==> config.mk <==
export PLATFORM = asap7
export DESIGN_NAME = pool_array_flat
export DESIGN_NICKNAME = d
export VERILOG_FILES = /design/src/rtl/pool_pkg.sv /design/src/rtl/pool_array_if.sv /design/src/rtl/pool_lane.sv /design/src/rtl/pool_array.sv /design/src/flat_wrapper.sv
export SDC_FILE = /design/constraint.sdc
export NUM_CORES = 1
export LEC_CHECK = 0
export ABC_AREA = 1
export ABC_CLOCK_PERIOD_IN_PS = 450
export BUFFER_PORTS_ARGS = -buffer_cell BUFx2_ASAP7_75t_R
export CORE_UTILIZATION = 50
export CORNER = TC
export CTS_CLUSTER_SIZE = 8
export DETAILED_ROUTE_END_ITERATION = 8
export PLACE_DENSITY = 0.81
export SLEW_MARGIN = 20
export SYNTH_ARGS = -nofsm -noshare
export SYNTH_HDL_FRONTEND = slang
export SYNTH_SLANG_ARGS = --single-unit
==> constraint.sdc <==
# times in ps, capacitances in fF
create_clock -name clk -period 450 [get_ports clk]
set_input_delay 67.5 -clock clk [delete_from_list [all_inputs] [get_ports clk]]
set_output_delay 67.5 -clock clk [all_outputs]
set_load 0.5 [all_outputs]
==> src/rtl/pool_pkg.sv <==
// Shared constants for the pooling stage and the blocks around it
// (conv engine, feature buffers).
package pool_pkg;

    localparam logic MODE_MAX = 1'b0;
    localparam logic MODE_AVG = 1'b1;

    // Defaults shared with the conv and feature-buffer blocks.
    localparam int POOL_CH  = 16;
    localparam int POOL_DW  = 16;
    localparam int POOL_WIN = 4;

    // True when n is a power of two and at least 2. This is the legal set of window sizes.
    function automatic bit win_ok(input int n);
        return (n >= 2) && ((n & (n - 1)) == 0);
    endfunction

endpackage

==> src/rtl/pool_array_if.sv <==
// Stream bus of the pooling array: sample input, window control,
// pooled result output and the busy flag.
interface pool_array_if #(
    parameter int CH = 16,
    parameter int DW = 16
);
    logic              in_valid;
    logic [CH*DW-1:0]  in_data;
    logic              pool_clr;
    logic              mode;
    logic              out_valid;
    logic [CH*DW-1:0]  out_data;
    logic              busy;

    modport master (
        output in_valid, in_data, pool_clr, mode,
        input  out_valid, out_data, busy
    );

    modport slave (
        input  in_valid, in_data, pool_clr, mode,
        output out_valid, out_data, busy
    );
endinterface

==> src/rtl/pool_lane.sv <==
// One pooling lane: the accumulator, the max/add datapath and the result register.
// With POOL_AVG_EN undefined, only the max datapath is built and mode is ignored.
module pool_lane
    import pool_pkg::*;
#(
    parameter int DW = 16,
    parameter int CW = 2
) (
    input  logic          clk,
    input  logic          rst_n,
    input  logic          clr,
    input  logic          load,
    input  logic          accum,
    input  logic          done,
    input  logic          mode,
    input  logic [DW-1:0] sample,
    output logic [DW-1:0] result
);

`ifdef POOL_AVG_EN
    // A window sum of 2**CW samples needs CW bits of headroom, so it cannot overflow.
    localparam int AW = DW + CW;
`else
    localparam int AW = DW;
`endif

    logic signed [AW-1:0] acc_q, acc_d;
    logic signed [AW-1:0] samp_ext;
    logic signed [AW-1:0] max_val;
    logic signed [AW-1:0] comb_val;
    logic        [DW-1:0] res_val;
    logic        [DW-1:0] result_q, result_d;

    assign samp_ext = AW'($signed(sample));
    assign max_val  = (samp_ext > acc_q) ? samp_ext : acc_q;

`ifdef POOL_AVG_EN
    logic signed [AW-1:0] sum_val;
    logic        [DW-1:0] avg_res;

    assign sum_val = acc_q + samp_ext;
    // An arithmetic shift rounds toward minus infinity, so the result is the floor of the mean.
    assign avg_res = DW'(sum_val >>> CW);

    always_comb begin
        comb_val = max_val;
        res_val  = DW'(max_val);
        if (mode == MODE_AVG) begin
            comb_val = sum_val;
            res_val  = avg_res;
        end
    end
`else
    logic unused_mode;
    assign unused_mode = mode;
    assign comb_val    = max_val;
    assign res_val     = DW'(max_val);
`endif

    always_comb begin
        acc_d    = acc_q;
        result_d = result_q;
        if (clr) begin
            acc_d = '0;
        end
        if (load) begin
            acc_d = samp_ext;
        end else if (accum) begin
            acc_d = comb_val;
        end
        if (done) begin
            result_d = res_val;
        end
    end

    always_ff @(posedge clk or negedge rst_n) begin
        if (!rst_n) begin
            acc_q    <= '0;
            result_q <= '0;
        end else begin
            acc_q    <= acc_d;
            result_q <= result_d;
        end
    end

    assign result = result_q;

endmodule

==> src/rtl/pool_array.sv <==
// Multi-channel pooling engine. It reduces every WIN accepted samples to one max or average per lane.
// The average datapath exists only when POOL_AVG_EN is defined.
module pool_array
    import pool_pkg::*;
#(
    parameter  int CH  = POOL_CH,
    parameter  int DW  = POOL_DW,
    parameter  int WIN = POOL_WIN,
    localparam int CW  = $clog2(WIN)
) (
    input  logic     clk,
    input  logic     rst_n,
    pool_array_if.slave io
);

    logic [CW-1:0]    cnt_q, cnt_d;
    logic             out_valid_q, out_valid_d;
    logic             lane_load;
    logic             lane_accum;
    logic             complete;
    logic [CH*DW-1:0] lane_res;

    // Clearing and accepting a sample together starts a new window with this sample as element 0.
    assign lane_load  = io.in_valid && (io.pool_clr || (cnt_q == '0));
    assign lane_accum = io.in_valid && !lane_load;
    assign complete   = io.in_valid && !io.pool_clr && (cnt_q == CW'(WIN - 1));

    always_comb begin
        cnt_d       = cnt_q;
        out_valid_d = complete;
        if (io.in_valid) begin
            // WIN is a power of two, so the natural CW-bit wrap ends the window.
            cnt_d = io.pool_clr ? CW'(1) : cnt_q + CW'(1);
        end else if (io.pool_clr) begin
            cnt_d = '0;
        end
    end

    always_ff @(posedge clk or negedge rst_n) begin
        if (!rst_n) begin
            cnt_q       <= '0;
            out_valid_q <= 1'b0;
        end else begin
            cnt_q       <= cnt_d;
            out_valid_q <= out_valid_d;
        end
    end

    for (genvar gi = 0; gi < CH; gi++) begin : g_lane
        pool_lane #(
            .DW (DW),
            .CW (CW)
        ) u_lane (
            .clk    (clk),
            .rst_n  (rst_n),
            .clr    (io.pool_clr),
            .load   (lane_load),
            .accum  (lane_accum),
            .done   (complete),
            .mode   (io.mode),
            .sample (io.in_data[gi*DW +: DW]),
            .result (lane_res[gi*DW +: DW])
        );
    end

    assign io.out_valid = out_valid_q;
    assign io.out_data  = lane_res;
    assign io.busy      = (cnt_q != '0);

endmodule

==> src/flat_wrapper.sv <==
// flat-port wrapper written by rule: the top's interface ports become plain ports
module pool_array_flat import pool_pkg::*;
#(
    parameter  int CH  = POOL_CH,
    parameter  int DW  = POOL_DW,
    parameter  int WIN = POOL_WIN,
    localparam int CW  = $clog2(WIN)
)
  (clk, rst_n, io_in_valid, io_in_data, io_pool_clr, io_mode, io_out_valid, io_out_data, io_busy);
  pool_array_if #(.CH(CH), .DW(DW)) io_i ();
  input  logic clk;
  input  logic rst_n;
  input wire logic [$bits(io_i.in_valid)-1:0] io_in_valid;
  input wire logic [$bits(io_i.in_data)-1:0] io_in_data;
  input wire logic [$bits(io_i.pool_clr)-1:0] io_pool_clr;
  input wire logic [$bits(io_i.mode)-1:0] io_mode;
  output wire logic [$bits(io_i.out_valid)-1:0] io_out_valid;
  output wire logic [$bits(io_i.out_data)-1:0] io_out_data;
  output wire logic [$bits(io_i.busy)-1:0] io_busy;
  assign io_i.in_valid = io_in_valid;
  assign io_i.in_data = io_in_data;
  assign io_i.pool_clr = io_pool_clr;
  assign io_i.mode = io_mode;
  assign io_out_valid = io_i.out_valid;
  assign io_out_data = io_i.out_data;
  assign io_busy = io_i.busy;
  pool_array #(.CH(CH), .DW(DW), .WIN(WIN)) u_core (.clk(clk), .rst_n(rst_n), .io(io_i));
endmodule
==> flow_metrics.py, run 1 <==
metrics = {
    "run_status": {
        "status": "finished, violations left",
        "violations": "max-slew violations",
    },
    "worst_setup_path": {
        "critPathArrivalTime_ps": 485,
        "cp_slowest_cell": "OAI21x1",
        "startpoint_type": "register",
        "cp-end-kind": "register",
        "max_stage_delay_ps": 83,
        "cp_common_cell": "OAI21x1",
        "worstPathCellList": "XOR2x2 > AND2x2 > NAND2x1 > INVx1 > NAND2x1 > NOR2x1 > OAI21x1 > NOR2x1 > OAI21x1 > OAI21x1",
        "critical_path_class": "reg2reg",
        "cp_data_required_time_ps": 541,
        "path_max_fanout": 15,
        "rr_worst_depth": 10,
    },
    "timing": {
        "worst_pin_slew_ps": 382,
        "setup_violations": 0,
        "worst_clock_skew_ps": 19.2,
        "hold-worst-slack_ps": 8.42,
        "maxSlewHeadroom_pct": -19.3,
        "hold_violations": 0,
        "fmax_ghz": 2.54,
        "fin_crit_sh_pct": 87.5,
        "tns_ps": 0,
        "maxSlewViolCount": 73,
        "min_period_ps": 394,
        "rsz0062_at_grt": "no",
    },
    "clock_network": {
        "cts_buffer_depth": 3,
        "clk_pin_slew_ps": 11,
        "cts_buffers": 74,
        "cts_tree": "built",
        "cts.sinks": 515,
        "worstSkewPairLatency_ps": 115,
        "cts_root_buffer": "BUFx8",
        "h-tree-depth": 3,
    },
    "power_and_ir_drop": {
        "power.internal_mw": 3.62,
        "leakagePower_nw": 468,
        "clkPwrFrac_pct": 30.5,
        "pwr-share-seq_pct": 34.0,
        "power.share.switching_pct": 37.0,
        "p_sw_mw": 2.13,
        "powerDensity_nw_per_um2": 8470,
        "ir_drop_mv": 3.77,
        "comb_power_share_pct": 35.5,
    },
    "die": {
        "core-area_um2": 1160,
        "rows": 126,
        "die_x_um": 36.2,
        "ioPinCount": 519,
        "die_area_um2": 1310,
        "initial_core_util_pct": 50.3,
        "die_y_um": 36.2,
    },
    "finish": {
        "insertedDiodeCount": 0,
        "stdcell_count": 5899,
        "nNetsFinal": 5838,
        "layout_common_cells": "OAI21x1, INVx1, BUFx2",
        "final_common_cell": "OAI21x1",
        "syn_to_final_growth_pct": 16.4,
        "layout-drive-gt1-share_pct": 30.9,
    },
    "yosys": {
        "postSynthAreaPerCell_um2": 0.130,
        "synth_area_leader_cell": "DFFASRHQNx1",
        "synth.top_cell.area_share_pct": 33.4,
        "syn_inst": 4493,
        "synth_top_flop_cell": "DFFASRHQNx1",
        "yosysWarnings": 1,
        "synthesis.area_um2": 584,
        "yosysSeqAreaShare_pct": 33.4,
        "ys_seq_elements": 515,
        "synth_async_sr_flop_share_pct": 100,
        "synthTopCellsByArea": "DFFASRHQNx1, OAI21x1, AOI21x1, NOR2x1, INVx1",
        "yosys.cell_types.count": 33,
    },
    "drt": {
        "via_per_inst": 7.32,
        "antenna_left": 0,
        "wirelength_um": 13800,
        "wl_per_cell_um": 2.33,
        "via_count": 43200,
        "drtPass1Iterations": 4,
        "drtIter0Drc": 677,
        "m2_length_um": 4570,
        "remaining_drc_errors": 0,
        "wl_m4_um": 1840,
        "wl_m3_um": 6710,
    },
    "global_route": {
        "grt_max_degree": 219,
        "grt_pass1_wl_um": 21400,
        "globalRoute.totalOverflow": 0,
        "groute.usage.overall_pct": 12.6,
        "first_global_vias": 40200,
    },
    "placed_design": {
        "dp_cells": 5742,
        "hpwlAfterDp_um": 10100,
        "gp_congestion": 0.579,
        "portBuffers": 517,
    },
    "hold_path": {
        "hold_path_class": "in2reg",
        "min_path_cells": 5,
    },
    "flow_run": {
        "drv_cap": 0,
    },
}
worst max-delay path: cells and delay by family, from the launching register on:
family	cells	cell delay (ps)
AO/OA/AOI/OAI	3	120
AND/OR/NAND/NOR	5	118
flip-flops	1	80
XOR/XNOR	1	39
buffers and inverters	1	17
power by group through the flow:
stage	Clock [mW]	Combinational (mW)	Sequential, mW
floorplan	0	1.47	1.92
global placement	0	2.01	1.96
detailed placement	0	2.04	1.97
CTS	1.76	2.05	1.95
global route	1.82	2.16	1.98
finish	1.76	2.05	1.95
cells in the mapped netlist (4+ instances only):
master	number
NOR2x1	374
BUFx6f	12
MAJx2	44
NAND2x1	226
AO21x1	58
OAI22x1	16
BUFx5	37
AO22x1	24
XOR2x2	55
BUFx2	154
BUFx3	5
DFFASRHQNx1	515
INVx1	716
NOR2x2	117
XNOR2x2	153
AND3x1	10
AO32x1	7
INVx2	4
OAI21x1	795
NOR3x1	30
AOI21x1	570
OA21x2	242
BUFx12f	4
BUFx4	5
AND2x2	306
state kept, by name, summed over array words and instances, names as in the netlist:
register / count
u_core.g_lane.u_lane.result: 256
u_core.g_lane.u_lane.acc_q: 256
u_core.io.out_valid: 1
u_core.cnt_q: 2
per-layer routing:
layer	vias to the layer above	GRT usage, %	share of wire (%)
M7	-	0.0635	0.058
M6	2	0	0
M5	6	3.72	4.5
M4	474	3.77	13
M3	2752	25.5	49
M2	23900	28.7	33
M1	16100	-	-
cell families after synthesis:
logic type / Yosys count / synth area share (%)
AND/OR/NAND/NOR: 1071 / 17.6
flip-flops: 515 / 33.4
AO/OA/AOI/OAI: 1714 / 33.5
buffers and inverters: 939 / 8.74
other: 1 / 0.00749
XOR/XNOR: 209 / 5.74
adder cells (fa/ha/maj): 44 / 0.988
timing repair:
item	in CTS	in global routing
setup buffers	0	0
hold buffers	66	7
endpoints found under the hold margin	125	7
resized for setup	0	0
through the flow:
| step | setup slack, ps | instance area, µm² | utilization (%) | power [mW] |
|---|---|---|---|---|
| after floorplan | 87.1 | 607 | - | 3.39 |
| after global placement | 42.9 | 648 | 55.8 | 3.98 |
| after detailed placement | 41.8 | 648 | 55.8 | 4.01 |
| after CTS | 59.3 | 679 | 58.4 | 5.77 |
| after global routing | 44.3 | 680 | 58.6 | 5.96 |
| final | 56.1 | 680 | 58.6 | 5.76 |
final timing paths:
kind / to / from / slack [ps]
min reg2reg: u_core.g_lane[1].u_lane.result[7] / u_core.g_lane[1].u_lane.result[7] / 56
max in group asynchronous: u_core.g_lane[15].u_lane.acc_q[10] / rst_n / 285
min: u_core.g_lane[15].u_lane.result[5] / io_in_data[245] / 8
max: u_core.g_lane[2].u_lane.result[4] / u_core.g_lane[2].u_lane.acc_q[14] / 56
min in group asynchronous: u_core.g_lane[5].u_lane.acc_q[8] / rst_n / 17
max reg2reg: u_core.g_lane[2].u_lane.result[4] / u_core.g_lane[2].u_lane.acc_q[14] / 56
final cells by class:
| cell class | count | area (µm²) |
|---|---|---|
| Timing Repair Buffer | 713 | 57.5 |
| Clock inverter | 8 | 3.56 |
| Tap cell | 316 | 9.21 |
| Multi-Input combinational cell | 3038 | 338 |
| Sequential cell | 515 | 195 |
| Inverter | 720 | 31.6 |
| Tie cell | 515 | 22.5 |
| Fill cell | 5719 | 481 |
| Clock buffer | 74 | 22.4 |
No activity file was read; power rests on OpenSTA's default activity.
==> inputs of run 2 (changes only) <==
- ABC_CLOCK_PERIOD_IN_PS: 450 -> 370
- clock period: 450 -> 370 ps (I/O delays scaled with it)
==> flow_metrics.py, run 2 (same netlist as run 1, synthesis figures left out) <==
metrics = {
    "run_status": {
        "status": "finished clean",
    },
    "timing": {
        "setup_violations": 0,
        "min_period_ps": 355,
        "worst_pin_slew_ps": 190,
        "rsz0062_at_grt": "no",
        "maxSlewHeadroom_pct": 40.7,
        "fin_crit_sh_pct": 96.0,
        "setup_slack_ps": 14.7,
        "fmax_ghz": 2.81,
        "worst_clock_skew_ps": 11.2,
        "tns_ps": 0,
        "maxSlewViolCount": 0,
        "hold_violations": 0,
    },
    "clock_network": {
        "cts_setup_buffers": 0,
        "cts_buffer_depth": 3,
        "cts.sinks": 515,
        "worstSkewPairLatency_ps": 105,
        "cts_tree": "built",
        "h-tree-depth": 3,
        "clk_pin_slew_ps": 10,
        "cts_buffers": 74,
        "cts_root_buffer": "BUFx8",
    },
    "drt": {
        "drtPass1Iterations": 4,
        "remaining_drc_errors": 0,
        "wl_per_cell_um": 2.29,
        "drtIter0Drc": 695,
        "wirelength_um": 14000,
        "via_per_inst": 7.24,
        "antenna_left": 0,
        "via_count": 44300,
    },
    "placed_design": {
        "place_area_um2": 654,
        "gp_congestion": 0.583,
        "portBuffers": 517,
        "dp_slack_ps": 17.0,
        "hpwlAfterDp_um": 10400,
    },
    "worst_setup_path": {
        "cp_data_required_time_ps": 442,
        "r2r_start": "u_core.g_lane[3].u_lane.acc_q[13]",
        "path_delay_family": "simple AND/OR/NAND/NOR gates",
        "rr_worst_depth": 11,
        "startpoint_type": "register",
        "worstPathCellList": "XOR2x2 > NAND2x1 > NOR2x1 > NAND2x1 > INVx1 > OAI21x1 > AOI21x1 > BUFx3 > AOI21x1 > NOR2x1 > AOI21x1",
        "r2r-end": "u_core.g_lane[3].u_lane.result[6]",
        "critPathArrivalTime_ps": 428,
        "cp_slowest_cell": "DFFASRHQNx1",
        "cp_common_cell": "AOI21x1",
        "rrSetupSlack_ps": 15,
        "cp-end-kind": "register",
        "path_max_fanout": 9,
        "critical_path_class": "reg2reg",
        "max_stage_delay_ps": 74,
        "cp_num_buf_inv": 2,
    },
    "finish": {
        "final_area_um2": 696,
        "syn_to_final_growth_pct": 19.1,
        "fin_util_pct": 59.9,
        "final_common_cell": "OAI21x1",
        "insertedDiodeCount": 0,
        "layout-drive-gt1-share_pct": 33.5,
        "layout_common_cells": "OAI21x1, BUFx2, INVx1",
        "nNetsFinal": 6061,
        "num-fill-cells": 5513,
    },
    "global_route": {
        "grt_max_degree": 71,
        "first_global_vias": 41500,
        "grt_pass1_wl_um": 21900,
        "groute.usage.overall_pct": 12.9,
        "globalRoute.totalOverflow": 0,
    },
    "die": {
        "ioPinCount": 519,
        "die_area_um2": 1310,
        "die_x_um": 36.2,
        "initial_core_util_pct": 50.3,
        "core-area_um2": 1160,
        "die_y_um": 36.2,
        "rows": 126,
    },
    "power_and_ir_drop": {
        "leakagePower_nw": 487,
        "ir_drop_mv": 4.94,
        "powerDensity_nw_per_um2": 10100,
        "p_total_mw": 7.05,
    },
    "flow_run": {
        "drv_cap": 0,
    },
    "hold_path": {
        "hold_path_class": "in2async",
    },
}
==> run 2: cell count changes in the layout (fill, tap and decap cells not counted), sizes merged <==
| cell | before | now |
|---|---|---|
| CKINVDC | 7 | 3 |
| INV | 721 | 722 |
| BUF | 787 | 1013 |
==> run 2: metrics by stage <==
stage	instances	hold slack (ps)
CTS	6122	0.0223
global route	6122	1.40
global placement	5803	56.2
floorplan	5007	34.3
finish	6122	5.84
detailed placement	5803	56.4
==> run 2: power breakdown <==
group / internal, mW / switching [mW] / total [mW]
clock: 1.34 / 0.769 / 2.11
combinational: 1.15 / 1.41 / 2.56
sequential: 1.99 / 0.391 / 2.38
==> run 2: what timing repair did <==
item	in CTS	in global routing
endpoints found under the hold margin	337	0
hold buffers	237	0
setup endpoints to repair	0	0
resized for setup	0	0
==> run 2: worst max-delay path by stage <==
stage / from / end / depth (start not counted)
after floorplan: u_core.g_lane[14].u_lane.acc_q[14] / u_core.g_lane[14].u_lane.result[14] / 10
after global placement: io_in_data[14] / u_core.g_lane[0].u_lane.result[11] / 11
after detailed placement: io_in_data[14] / u_core.g_lane[0].u_lane.result[2] / 12
after CTS: u_core.g_lane[3].u_lane.acc_q[13] / u_core.g_lane[3].u_lane.result[6] / 11
after global routing: u_core.g_lane[3].u_lane.acc_q[13] / u_core.g_lane[3].u_lane.result[10] / 11
final: u_core.g_lane[3].u_lane.acc_q[13] / u_core.g_lane[3].u_lane.result[6] / 11
==> run 2: routing by layer <==
| metal | global-route usage, % | up-vias | wire [µm] |
|---|---|---|---|
| M7 | 0 | - | 0 |
| M3 | 26.6 | 2888 | 6990 |
| M4 | 3.31 | 446 | 1800 |
| M1 | - | 16500 | - |
| M5 | 3.36 | 0 | 538 |
| M2 | 29.6 | 24500 | 4710 |
| M6 | 0 | 0 | 0 |
==> run 2: worst min-delay path: stages <==
cell    delay (ps)
BUFx2           14
BUFx8           27
BUFx6f          36
==> run 2: layout make-up <==
type / instances / area (µm²) / share of cell area [%]
inverter: 720 / 31.6 / 4.54
sequential: 515 / 195 / 28.1
clock buffer: 77 / 23.4 / 3.36
clock inverter: 5 / 1.43 / 0.205
multi-input combinational: 3038 / 338 / 48.6
timing repair buffer: 936 / 74.5 / 10.7
tie: 515 / 22.5 / 3.24
tap: 316 / 9.21 / 1.32
